===== config.mk =====
export PLATFORM = asap7
export DESIGN_NAME = mips32_prog_loader
export DESIGN_NICKNAME = d
export VERILOG_FILES = /design/src/rtl/mips32_pkg.sv /design/src/rtl/mips32_word_assembler.sv /design/src/rtl/mips32_prog_loader.sv
export SDC_FILE = /design/constraint.sdc
export NUM_CORES = 1
export LEC_CHECK = 0
export BUFFER_PORTS_ARGS = -buffer_cell BUFx3_ASAP7_75t_R
export CAP_MARGIN = 10
export CELL_PAD_IN_SITES_DETAIL_PLACEMENT = 1
export CELL_PAD_IN_SITES_GLOBAL_PLACEMENT = 2
export CORE_ASPECT_RATIO = 1.75
export CORE_MARGIN = 3
export CORE_UTILIZATION = 45
export CORNER = BC
export CTS_CLUSTER_DIAMETER = 10
export CTS_CLUSTER_SIZE = 14
export DETAILED_ROUTE_END_ITERATION = 8
export PLACE_DENSITY = 0.92
export SYNTH_ARGS = -nofsm -noshare
export SYNTH_HDL_FRONTEND = slang
export SYNTH_SLANG_ARGS = --single-unit

===== constraint.sdc =====
# times in ps, capacitances in fF
create_clock -name clk1 -period 640 [get_ports clk1]
set_input_delay 128 -clock clk1 [delete_from_list [all_inputs] [get_ports clk1]]
set_output_delay 128 -clock clk1 [all_outputs]
set_load 10 [all_outputs]

===== src/rtl/mips32_pkg.sv =====
// Shared types and constants for the MIPS32 boot path.
// Holds the loader state encoding and instruction-word constants.
package mips32_pkg;

   localparam int INSTR_W = 32;
   localparam logic [5:0] HALT = 6'h3f;

   typedef enum logic [2:0] {
      S_LEN_HI = 3'd0,
      S_LEN_LO = 3'd1,
      S_DATA   = 3'd2,
      S_CSUM   = 3'd3,
      S_DONE   = 3'd4,
      S_ERR    = 3'd5
   } state_t;

   // Receive states are the ones that accept stream bytes.
   function automatic logic is_rx(input state_t s);
      return (s != S_DONE) && (s != S_ERR);
   endfunction

endpackage


===== src/rtl/mips32_word_assembler.sv =====
// Packs a big-endian byte stream into 32-bit words.
// word_valid_o pulses with the 4th byte; word_o is then complete.
module mips32_word_assembler
   import mips32_pkg::*;
(
   input  logic               clk1,
   input  logic               rst_n,
   input  logic               clr_i,
   input  logic               en_i,
   input  logic [7:0]         byte_i,
   output logic               word_valid_o,
   output logic [INSTR_W-1:0] word_o
);

   logic [23:0] sr_q;
   logic [1:0]  cnt_q;

   assign word_valid_o = en_i && (cnt_q == 2'd3);
   assign word_o       = {sr_q, byte_i};

   // Shift in accepted bytes; the counter wraps every word.
   always_ff @(posedge clk1 or negedge rst_n) begin
      if (!rst_n) begin
         sr_q  <= '0;
         cnt_q <= '0;
      end else if (clr_i) begin
         sr_q  <= '0;
         cnt_q <= '0;
      end else if (en_i) begin
         sr_q  <= {sr_q[15:0], byte_i};
         cnt_q <= cnt_q + 2'd1;
      end
   end

endmodule


===== src/rtl/mips32_prog_loader.sv =====
// Boot loader: framed byte stream into instruction memory.
// Core is held in reset until a checksum-verified load completes.
module mips32_prog_loader
   import mips32_pkg::*;
#(
   parameter int ADDR_W    = 10,
   parameter int MAX_WORDS = 1024
)
(
   input  logic               clk1,
   input  logic               rst_n,
   input  logic               start,
   input  logic [7:0]         in_data,
   input  logic               in_valid,
   output logic               in_ready,
   output logic               mem_we,
   output logic [ADDR_W-1:0]  mem_addr,
   output logic [INSTR_W-1:0] mem_wdata,
   output logic               core_rst_n,
   output logic               boot_done,
   output logic               boot_err
);

   localparam logic [16:0] MAX_L = 17'(MAX_WORDS);

   state_t state_q, state_d;

   logic               in_ready_q, in_ready_d;
   logic               done_q, done_d;
   logic               err_q, err_d;
   logic [7:0]         len_hi_q;
   logic [15:0]        len_q;
   logic [7:0]         csum_q;
   logic [15:0]        word_cnt_q;
   logic               csum_seen_q;
   logic               csum_ok_q;
   logic               mem_we_q;
   logic [ADDR_W-1:0]  mem_addr_q;
   logic [INSTR_W-1:0] mem_wdata_q;

   logic               xfer;
   logic               data_xfer;
   logic [15:0]        len_w;
   logic               word_valid;
   logic [INSTR_W-1:0] word;
   logic               last_word;

   // After the CSUM byte lands, further bytes are ignored.
   assign xfer      = in_valid && in_ready_q && !csum_seen_q;
   assign data_xfer = xfer && (state_q == S_DATA);
   assign len_w     = {len_hi_q, in_data};
   assign last_word = word_valid && ((word_cnt_q + 16'd1) == len_q);

   mips32_word_assembler u_asm (
      .clk1         (clk1),
      .rst_n        (rst_n),
      .clr_i        (start),
      .en_i         (data_xfer),
      .byte_i       (in_data),
      .word_valid_o (word_valid),
      .word_o       (word)
   );

   // State and registered status outputs.
   always_ff @(posedge clk1 or negedge rst_n) begin
      if (!rst_n) begin
         state_q    <= S_LEN_HI;
         in_ready_q <= 1'b0;
         done_q     <= 1'b0;
         err_q      <= 1'b0;
      end else begin
         state_q    <= state_d;
         in_ready_q <= in_ready_d;
         done_q     <= done_d;
         err_q      <= err_d;
      end
   end

   // Frame sequencing; CSUM verdict resolves one edge after the byte.
   always_comb begin
      state_d = state_q;
      if (start) begin
         state_d = S_LEN_HI;
      end else begin
         unique case (state_q)
            S_LEN_HI: if (xfer) state_d = S_LEN_LO;
            S_LEN_LO: begin
               if (xfer) begin
                  if ({1'b0, len_w} > MAX_L)
                     state_d = S_ERR;
                  else if (len_w == 16'd0)
                     state_d = S_CSUM;
                  else
                     state_d = S_DATA;
               end
            end
            S_DATA:   if (last_word) state_d = S_CSUM;
            S_CSUM: begin
               if (csum_seen_q)
                  state_d = csum_ok_q ? S_DONE : S_ERR;
            end
            default: state_d = state_q;
         endcase
      end
   end

   // Status outputs follow the state being entered.
   always_comb begin
      in_ready_d = is_rx(state_d);
      done_d     = (state_d == S_DONE);
      err_d      = (state_d == S_ERR);
   end

   // Length capture, checksum, word counter and memory write port.
   always_ff @(posedge clk1 or negedge rst_n) begin
      if (!rst_n) begin
         len_hi_q    <= '0;
         len_q       <= '0;
         csum_q      <= '0;
         word_cnt_q  <= '0;
         csum_seen_q <= 1'b0;
         csum_ok_q   <= 1'b0;
         mem_we_q    <= 1'b0;
         mem_addr_q  <= '0;
         mem_wdata_q <= '0;
      end else begin
         mem_we_q <= 1'b0;
         if (start) begin
            csum_q      <= '0;
            word_cnt_q  <= '0;
            csum_seen_q <= 1'b0;
            csum_ok_q   <= 1'b0;
         end else begin
            if (xfer && state_q == S_LEN_HI)
               len_hi_q <= in_data;
            if (xfer && state_q == S_LEN_LO)
               len_q <= len_w;
            if (data_xfer)
               csum_q <= csum_q ^ in_data;
            if (word_valid) begin
               mem_we_q    <= 1'b1;
               mem_addr_q  <= word_cnt_q[ADDR_W-1:0];
               mem_wdata_q <= word;
               word_cnt_q  <= word_cnt_q + 16'd1;
            end
            if (xfer && state_q == S_CSUM) begin
               csum_seen_q <= 1'b1;
               csum_ok_q   <= (in_data == csum_q);
            end
         end
      end
   end

   assign in_ready   = in_ready_q;
   assign mem_we     = mem_we_q;
   assign mem_addr   = mem_addr_q;
   assign mem_wdata  = mem_wdata_q;
   assign boot_done  = done_q;
   assign boot_err   = err_q;
   assign core_rst_n = done_q;

endmodule


Yosys cells after proc, flatten, opt, wreduce, memory -nomap -nowiden. Cells that the tools add are included.

Reduce and logical (&&, ||, !) cells: 18. Equality and inequality tests: 10. Multiplexer cells: 23. $lt $le $gt $ge: 1. Add/sub/neg operators: 2. Bitwise logic cells: 2.

Operator list (number): $mux 24 (2); $mux 16 (2); $mux 3 (6); $add 16x1->16 const B (1); $eq 16x16->1 (1); $gt 16x11->1 const B (1); $logic_not 16->1 (1); $mux 8 (2); $pmux 3 s4 (1); $logic_and 1x1->1 (9); $eq 8x8->1 (1); $mux 1 (8); $xor 8x8->8 (1); $eq 3x2->1 const B (2); $eq 3x3->1 const B (2); $ne 3x3->1 const B (2); $reduce_and 2->1 (3); $reduce_bool 2->1 (3); $mux 2 (2); $eq 3x1->1 const B (1); $logic_not 3->1 (1); $add 2x1->2 const B (1); $eq 2x2->1 const B (1); $logic_not 1->1 (1); $not 1->1 (1).

Logic and storage cells: 71. Output and inout bits: 47. Register bits: 125. Input port bits: 12.

Depth between registers and ports, before layout. Gate-level depths: netlist (run 1).

Word-level depth: 10. Depth in mapped cells: 10. Depth with buffers taken out: 9.

Cells and area by module. A second synthesis (run 1) with hierarchy kept.

Cells, all modules: 648. Area total of the unflattened synthesis: 94.231 sq um.

Modules (own cells, without submodules): mips32_prog_loader (sequential area each 37.529 sq um, area each 75.962 sq um, instances 1, cells each 524); mips32_word_assembler (sequential area each 9.856 sq um, area each 18.269 sq um, instances 1, cells each 124).

Least setup slack after synthesis (run 1). OpenSTA, ideal clock, no wires.

Kind: input port to flip-flop. Start point: input in_valid. End point: register err_q (netlist: boot_err). Path buffers: 0. Slack: 325.5 ps. Arrival: 299.7 ps. Library setup time: 14.8 ps. Stages: 8. Cell sequence: AND5x2 -> NAND3x1 -> OR2x2 -> INVx2 -> AND4x1 -> AND5x1 -> AND4x1 -> OA211x2.

Longest elaborated chain between the ends: 9. Elaborated cells between the ends (all ways): 11. Classes of those cells: eq/ne (1); mux (5); reduce/logical (5).

Ends and longest elaborated chain: start: declaration (line mips32_prog_loader.sv:14) `input logic in_valid,`; $logic_and 1x1->1 * (2 in a row) (line mips32_prog_loader.sv:49) `assign xfer = in_valid && in_ready_q && !csum_seen_q;`; $logic_and 1x1->1 (line mips32_prog_loader.sv:50) `assign data_xfer = xfer && (state_q == S_DATA);`; $logic_and 1x1->1 (line mips32_word_assembler.sv:18) `assign word_valid_o = en_i && (cnt_q == 2'd3);`; $logic_and 1x1->1 (line mips32_prog_loader.sv:52) `assign last_word = word_valid && ((word_cnt_q + 16'd1) == len_q);`; $mux 3 (line mips32_prog_loader.sv:97) `S_DATA: if (last_word) state_d = S_CSUM;`; $pmux 3 s4 * (line mips32_prog_loader.sv:85) `unique case (state_q)`; $mux 3 * (line mips32_prog_loader.sv:82) `if (start) begin`; $eq 3x3->1 * (line mips32_prog_loader.sv:111) `err_d = (state_d == S_ERR);`; via err_d (line mips32_prog_loader.sv:30) `logic err_q, err_d;`; end signal: assignment (line mips32_prog_loader.sv:75) `err_q <= err_d;`; end: declaration (line mips32_prog_loader.sv:30).

The timed path passes the listed nets; every way through them passes the cells marked *. A chain may end at the register's enable or synchronous reset.

Worst setup path in the final report (run 1).
Start point: register state_q[0]. End point: register err_q (netlist: boot_err).

Longest elaborated chain between the ends: 8. Elaborated cells between the ends (all ways): 14. Classes of those cells: eq/ne (4); mux (6); reduce/logical (4).

Ends and longest elaborated chain: start: declaration (line mips32_prog_loader.sv:26) `state_t state_q, state_d;`; start signal: assignment (line mips32_prog_loader.sv:72) `state_q <= state_d;`; $eq 3x2->1 (line mips32_prog_loader.sv:50, mips32_prog_loader.sv:85); $logic_and 1x1->1 (line mips32_prog_loader.sv:50); $logic_and 1x1->1 (line mips32_word_assembler.sv:18); $logic_and 1x1->1 (line mips32_prog_loader.sv:52); $mux 3 (line mips32_prog_loader.sv:97); $pmux 3 s4 * (line mips32_prog_loader.sv:85); $mux 3 * (line mips32_prog_loader.sv:82); $eq 3x3->1 * (line mips32_prog_loader.sv:111); via err_d (line mips32_prog_loader.sv:30).

Marked as above.

==> impl_metrics.py, run 1 <==
metrics = {
    "die": {
        "start_util_pct": 45.92,
        "pin_count": 59,
        "die_h_um": 24.95,
        "die_w_um": 16.83,
        "rows": 69,
        "core_area_um2": 201.2,
        "die-area_um2": 420.0,
    },
    "setup_path": {
        "crit_arrival_ps": 459,
        "setup.worst_path.class": "reg2reg",
        "start_kind": "flop",
        "cpMostUsedCell": "AND4x1",
        "path_cells": "AND2x2, AND5x2, BUFx3, NAND3x1, OR2x2, INVx2, AND4x1, AND5x1, AND4x1, OA211x2",
        "endpoint_kind": "flop",
        "critPathMaxFanout": 51,
        "required_ps": 687,
        "critical-path-top-delay-family": "simple AND/OR/NAND/NOR gates",
        "slowest_stage": "DFFASRHQNx1",
        "r2r_slack_ps": 228,
        "critPathMaxStageDelay_ps": 63,
        "path_buf_inv": 2,
    },
    "logic_synthesis": {
        "synthArstFlopShare_pct": 100.0,
        "synthFlopType": "DFFASRHQNx1",
        "synth_area_um2": 92.39,
        "ys_seq_area_share_pct": 51.29,
        "synthTopCellsByArea": "DFFASRHQNx1, NAND2x1, OA21x2",
        "ys_types": 30,
        "postSynthCellCount": 623,
        "avgSynthCellArea_um2": 0.1483,
        "synth.top_cell.area_share_pct": 51.29,
        "ys_seq_elements": 125,
        "synth.largest_area_cell": "DFFASRHQNx1",
        "yosys_warnings": 1,
    },
    "grt": {
        "grt.overflow.total": 0,
        "grt_use_total_pct": 5.926,
        "grt_start_max_net_pins": 72,
        "grt_pass1_vias": 5822,
        "grt_pass1_wl_um": 3137,
    },
    "place": {
        "postPlaceCellArea_um2": 104.6,
        "place_congestion": 0.5550,
        "post-place-ws_ps": 188.5,
        "place_hpwl_um": 1491,
        "io_buffers": 58,
        "placedCellCount": 911,
    },
    "drt": {
        "drt_pass1_iterations": 4,
        "wl_per_cell_um": 2.136,
        "vias": 5867,
        "vias_per_cell": 6.222,
        "route.detailed.drc": 0,
        "finalWirelength_um": 2014,
        "ant_nets": 0,
        "drt-initial-drc-count": 135,
    },
    "finish": {
        "antenna_cells": 0,
        "stdcell_area_um2": 110.0,
        "nNetsFinal": 804,
        "final_util_pct": 54.65,
        "instances_no_fill": 943,
        "drive_gt1_share_pct": 30.06,
        "syn2layout_area_growth_pct": 19.02,
    },
    "timing": {
        "period_needed_ps": 411.8,
        "fin_ws_ps": 228.2,
        "slew_headroom_pct": 35.08,
        "fin_skew_ps": 4.437,
        "final_max_slew_viol_count": 0,
        "setup_violations": 0,
        "fmax_mhz": 2428,
        "tns_ps": 0,
        "fin_crit_sh_pct": 64.35,
        "hold-worst-slack_ps": 42.17,
        "rsz0062_at_grt": "false",
        "hold_violations": 0,
        "worst_pin_slew_ps": 207.8,
    },
    "clock_tree": {
        "cts_buffer_depth": 2,
        "htree_levels": 4,
        "cts_buffers": 17,
        "clkSinkCount": 125,
        "insertion_delay_ps": 63,
        "post-cts-setup-buffers": 0,
        "clockRootBuffer": "BUFx4",
        "cts_tree": "done",
        "hold_buffers": 0,
        "cts.reportedPaths.clkPinSlew_ps": 11,
        "post_cts_resized": 0,
    },
    "job": {
        "drv_cap": 0,
    },
    "power": {
        "p_leak_nw": 59.04,
        "finalPower_mw": 0.7855,
        "irDropWorstVdd_mv": 3.950,
        "cellPowerDensity_nw_per_um2": 7143,
    },
    "run_status": {
        "status": "complete, no violations",
    },
    "worst_hold_path": {
        "hold_path.class": "reg2reg",
    },
}
## cell usage in the layout (no fill, tap or decap)
master / netlist / layout
AOI211x1: 1 / 1
BUFx4: 0 / 1
INVx3: 0 / 3
XOR2x2: 24 / 24
AO32x1: 1 / 1
OR4x1: 9 / 9
AND5x1: 2 / 2
INVx2: 1 / 1
BUFx6f: 0 / 1
INVx5: 0 / 5
NOR3x1: 3 / 3
OA211x2: 20 / 20
AND4x1: 7 / 7
XNOR2x2: 19 / 19
INVx1: 90 / 90
DFFASRHQNx1: 125 / 125
BUFx12: 0 / 3
AOI21x1: 4 / 4
INVx4: 0 / 2
NAND3x1: 1 / 1
AND3x1: 16 / 16
TIEHIx1: 1 / 125
OR2x2: 11 / 11
OAI21x1: 8 / 8
AO21x1: 35 / 35
AND2x2: 18 / 18
XNOR2x1: 1 / 1
OR5x1: 3 / 3
BUFx3: 2 / 62
OA21x2: 53 / 53
AND5x2: 1 / 1
BUFx8: 0 / 2
BUFx10: 0 / 16
NAND2x1: 69 / 69
NOR2x1: 40 / 40
OR3x1: 23 / 23
## metal layers
layer | global-route usage, % | wire, µm
M2 | 10.37 | 647
M3 | 13.57 | 1128
M4 | 2.994 | 193
M5 | 1.607 | 45
M6 | 0 | 0
M7 | 0 | 0
## cell usage after synthesis, types with 2 or more instances
| cell type | number |
|---|---|
| DFFASRHQNx1 | 125 |
| INVx1 | 90 |
| NAND2x1 | 69 |
| OA21x2 | 53 |
| NOR2x1 | 40 |
| AO21x1 | 35 |
| BUFx2 | 34 |
| XOR2x2 | 24 |
| OR3x1 | 23 |
| OA211x2 | 20 |
| XNOR2x2 | 19 |
| AND2x2 | 18 |
| AND3x1 | 16 |
| OR2x2 | 11 |
| OR4x1 | 9 |
| OAI21x1 | 8 |
| AND4x1 | 7 |
| AOI21x1 | 4 |
| NOR3x1 | 3 |
| OR5x1 | 3 |
| AND5x1 | 2 |
| BUFx3 | 2 |
## state kept, by name, summed over array words and instances, names as in the netlist
register     count
boot_done        1
u_asm.sr_q      24
csum_seen_q      1
mem_addr        10
word_cnt_q      16
mem_wdata       32
boot_err         1
csum_ok_q        1
csum_q           8
state_q          3
mem_we           1
len_q           16
in_ready         1
len_hi_q         8
u_asm.cnt_q      2
## report_power, final
part / switching, mW / leakage, nW / internal (mW)
clock: 0.133 / 4.88 / 0.203
combinational: 0.0839 / 41.1 / 0.0930
sequential: 0.0330 / 13.1 / 0.240
## path summary, 6_finish.rpt
kind	cells after the start	endpoint	start
max in group asynchronous	2	u_asm.sr_q[0]$_DFFE_PN0P_	rst_n
min	1	len_q[8]$_DFFE_PN0P_	len_q[8]$_DFFE_PN0P_
min in group asynchronous	1	mem_addr[5]$_DFFE_PN0P_	rst_n
max reg2reg	10	boot_err$_DFF_PN0_	state_q[0]$_DFF_PN0_
min reg2reg	1	len_q[8]$_DFFE_PN0P_	len_q[8]$_DFFE_PN0P_
max	10	boot_err$_DFF_PN0_	state_q[0]$_DFF_PN0_
## layout make-up
type / count / area, µm²
clock inverter: 10 / 0.9040
clock buffer: 22 / 4.418
multi-input combinational: 369 / 38.20
tie: 125 / 5.468
fill: 1398 / 91.24
timing repair buffer: 63 / 5.570
tap: 138 / 4.024
sequential: 125 / 47.39
inverter: 91 / 3.995
## kinds of logic after synthesis
family	count (synthesis)	share of synthesized area (%)
buffers and inverters	128	7.322
AOI/OAI and AO/OA	122	13.52
xor gates and xnor gates	44	7.653
and+or+nand+nor	203	20.17
other	1	0.04734
DFF	125	51.29
No activity file was read; power rests on OpenSTA's default activity.
==> run 2: changes to the inputs <==
--- a/config.mk
+++ b/config.mk
@@ -5,18 +5,19 @@
 export SDC_FILE = /design/constraint.sdc
 export NUM_CORES = 1
 export LEC_CHECK = 0
+export ABC_AREA = 1
 export BUFFER_PORTS_ARGS = -buffer_cell BUFx3_ASAP7_75t_R
 export CAP_MARGIN = 10
 export CELL_PAD_IN_SITES_DETAIL_PLACEMENT = 1
 export CELL_PAD_IN_SITES_GLOBAL_PLACEMENT = 2
 export CORE_ASPECT_RATIO = 1.75
 export CORE_MARGIN = 3
-export CORE_UTILIZATION = 45
+export CORE_UTILIZATION = 41
 export CORNER = BC
 export CTS_CLUSTER_DIAMETER = 10
 export CTS_CLUSTER_SIZE = 14
 export DETAILED_ROUTE_END_ITERATION = 8
-export PLACE_DENSITY = 0.92
+export PLACE_DENSITY = 0.86
 export SYNTH_ARGS = -nofsm -noshare
 export SYNTH_HDL_FRONTEND = slang
 export SYNTH_SLANG_ARGS = --single-unit
==> constraint.sdc (replaced) <==
# times in ps, capacitances in fF
create_clock -name clk1 -period 380 [get_ports clk1]
set_input_delay 76 -clock clk1 [delete_from_list [all_inputs] [get_ports clk1]]
set_output_delay 76 -clock clk1 [all_outputs]
set_load 10 [all_outputs]
==> run 2 against run 1 <==
Effect of this change:
- count of clock-buffer cells in the layout did not move
- global-route usage decreased by 0.092 points
- largest cell class unchanged
- critical path type unchanged
- combinational power up 100%
- die area increased by 8.7%
==> impl_metrics.py, run 2 <==
metrics = {
    "run_status": {
        "status": "complete, no violations",
    },
    "place": {
        "postPlaceCellArea_um2": 107.6,
        "place_congestion": 0.5641,
        "placedCellCount": 967,
        "place_hpwl_um": 1655,
        "post-place-ws_ps": 67.13,
        "io_buffers": 58,
    },
    "clock_tree": {
        "htree_levels": 4,
        "clockRootBuffer": "BUFx4",
        "cts.reportedPaths.clkPinSlew_ps": 11,
        "post-cts-setup-buffers": 0,
        "clkSinkCount": 125,
        "post_cts_resized": 0,
        "cts_buffer_depth": 2,
        "hold_buffers": 0,
        "cts_buffers": 17,
        "cts_tree": "done",
        "insertion_delay_ps": 64,
    },
    "logic_synthesis": {
        "synthFlopType": "DFFASRHQNx1",
        "postSynthCellCount": 664,
        "ys_seq_elements": 125,
        "ys_top_cells_by_count": "INVx1, DFFASRHQNx1, AO21x1",
        "avgSynthCellArea_um2": 0.1427,
        "synth.top_cell.area_share_pct": 50.02,
        "synthArstFlopShare_pct": 100.0,
        "ys_types": 30,
        "yosys_warnings": 1,
        "ys_seq_area_share_pct": 50.02,
        "synthTopCellsByArea": "DFFASRHQNx1, INVx1, AO21x1",
        "synth_area_um2": 94.74,
        "synth.largest_area_cell": "DFFASRHQNx1",
        "synth.most_common_cell": "INVx1",
    },
    "setup_path": {
        "r2r-end": "mem_wdata[7]$_DFFE_PN0P_",
        "setup.worst_path.class": "reg2reg",
        "r2r_slack_ps": 83,
        "start_kind": "flop",
        "r2r-start": "state_q[2]$_DFF_PN0_",
        "required_ps": 427,
        "endpoint_kind": "flop",
        "critPathMaxFanout": 42,
        "worst_r2r_path_depth": 8,
        "crit_arrival_ps": 344,
    },
    "grt": {
        "grt.overflow.total": 0,
        "grt_pass1_wl_um": 3349,
        "grt_start_max_net_pins": 55,
        "grt_pass1_vias": 6192,
        "grt_use_total_pct": 5.834,
    },
    "timing": {
        "fin_crit_sh_pct": 78.09,
        "tns_ps": 0,
        "setup_violations": 0,
        "slew_headroom_pct": 52.16,
        "period_needed_ps": 296.7,
        "fin_skew_ps": 4.336,
        "fin_ws_ps": 83.26,
        "final_max_slew_viol_count": 0,
        "rsz0062_at_grt": "false",
        "hold-worst-slack_ps": 25.41,
        "worst_pin_slew_ps": 153.1,
        "fmax_mhz": 3370,
        "hold_violations": 0,
    },
    "finish": {
        "instances_no_fill": 998,
        "seq_area_um2": 47.39,
        "largest_reg_flops": 32,
        "final_common_cell": "INVx1",
        "layout_common_cells": "INVx1, DFFASRHQNx1, TIEHIx1, BUFx3, AO21x1",
        "stdcell_area_um2": 112.6,
        "final_util_pct": 49.90,
        "nFillCells": 1519,
        "drive_gt1_share_pct": 16.55,
        "syn2layout_area_growth_pct": 18.85,
        "nNetsFinal": 852,
        "antenna_cells": 0,
        "multi_input_area_um2": 38.24,
    },
    "power": {
        "combPwrFrac_pct": 26.4,
        "p_int_mw": 0.8825,
        "finalPower_mw": 1.365,
        "power_switching_mw": 0.4828,
        "p_seq_share_pct": 34.5,
        "clkPwrFrac_pct": 39.2,
        "p_sw_share_pct": 35.36,
        "cellPowerDensity_nw_per_um2": 12130,
        "p_leak_nw": 53.28,
        "irDropWorstVdd_mv": 3.356,
    },
    "die": {
        "die-area_um2": 456.6,
        "start_util_pct": 41.99,
        "rows": 73,
        "die_h_um": 26.11,
        "core_area_um2": 225.6,
        "pin_count": 59,
        "die_w_um": 17.49,
    },
    "drt": {
        "wl_per_cell_um": 2.158,
        "ant_nets": 0,
        "vias": 6216,
        "drt_pass1_iterations": 4,
        "route.detailed.drc": 0,
        "drt-initial-drc-count": 156,
        "finalWirelength_um": 2154,
        "vias_per_cell": 6.228,
    },
    "job": {
        "drv_cap": 0,
    },
    "worst_hold_path": {
        "hold_path.startpoint": "start",
        "holdPathEnd": "state_q[2]$_DFF_PN0_",
        "whs_path_depth": 2,
        "hold_path.class": "in2reg",
    },
}
run 2: changes by cell type in the layout (fill, tap and decap cells not counted), moves of 26 or more:
cell and delta:
AND3x1 +31, AO21x1 +26, AO22x1 +37, INVx1 +60
NAND2x1 -29, OA21x2 -40
run 2: cells by family (layout without fill, tap and decap cells):
kind of cell | Yosys count | count (layout) | synth area share [%]
buffers and inverters | 182 | 246 | 9.572
and+or+nand+nor | 176 | 176 | 18.74
AOI/OAI and AO/OA | 160 | 160 | 18.19
DFF | 125 | 125 | 50.02
xor gates and xnor gates | 20 | 20 | 3.432
other | 1 | 125 | 0.04617
run 2: critical path: stages (launching register included):
cell and delay, ps:
DFFASRHQNx1 59, NAND2x1 24, NOR2x1 11, NAND2x1 24, NOR2x1 33, AND2x2 39, INVx1 11, BUFx3 38
AO21x1 23
run 2: metal layers:
layer	global-route usage [%]	wire length, µm
M2	10.53	707
M3	13.89	1246
M4	2.148	151
M5	1.372	49
M6	0	0
M7	0	0
run 2: layout make-up:
cell class	count	area share [%]
clock buffers	22	3.781
clock inverters	9	0.6345
inverters	151	5.879
multi-input cells	356	33.96
flip-flops and latches	125	42.08
well taps	146	3.781
tie cells	125	4.856
repair buffers	64	5.024
run 2: worst max-delay path by stage:
| stage | start | end |
|---|---|---|
| 3_3_place_gp | in_valid | mem_wdata[13]$_DFFE_PN0P_ |
| 6_report | state_q[2]$_DFF_PN0_ | mem_wdata[7]$_DFFE_PN0P_ |
| 2_1_floorplan | word_cnt_q[2]$_DFFE_PN0P_ | boot_done$_DFF_PN0_ |
| 3_5_place_dp | in_valid | mem_wdata[3]$_DFFE_PN0P_ |
| 4_1_cts | word_cnt_q[0]$_DFFE_PN0P_ | boot_done$_DFF_PN0_ |
| 5_1_grt | state_q[2]$_DFF_PN0_ | mem_wdata[7]$_DFFE_PN0P_ |
run 2: power groups by stage:
stage | clock, mW | combinational (mW) | sequential, mW
finish | 0.535 | 0.360 | 0.471
floorplan | 0 | 0.313 | 0.468
CTS | 0.541 | 0.363 | 0.472
detailed placement | 0 | 0.361 | 0.479
global placement | 0 | 0.356 | 0.477
global route | 0.558 | 0.379 | 0.475
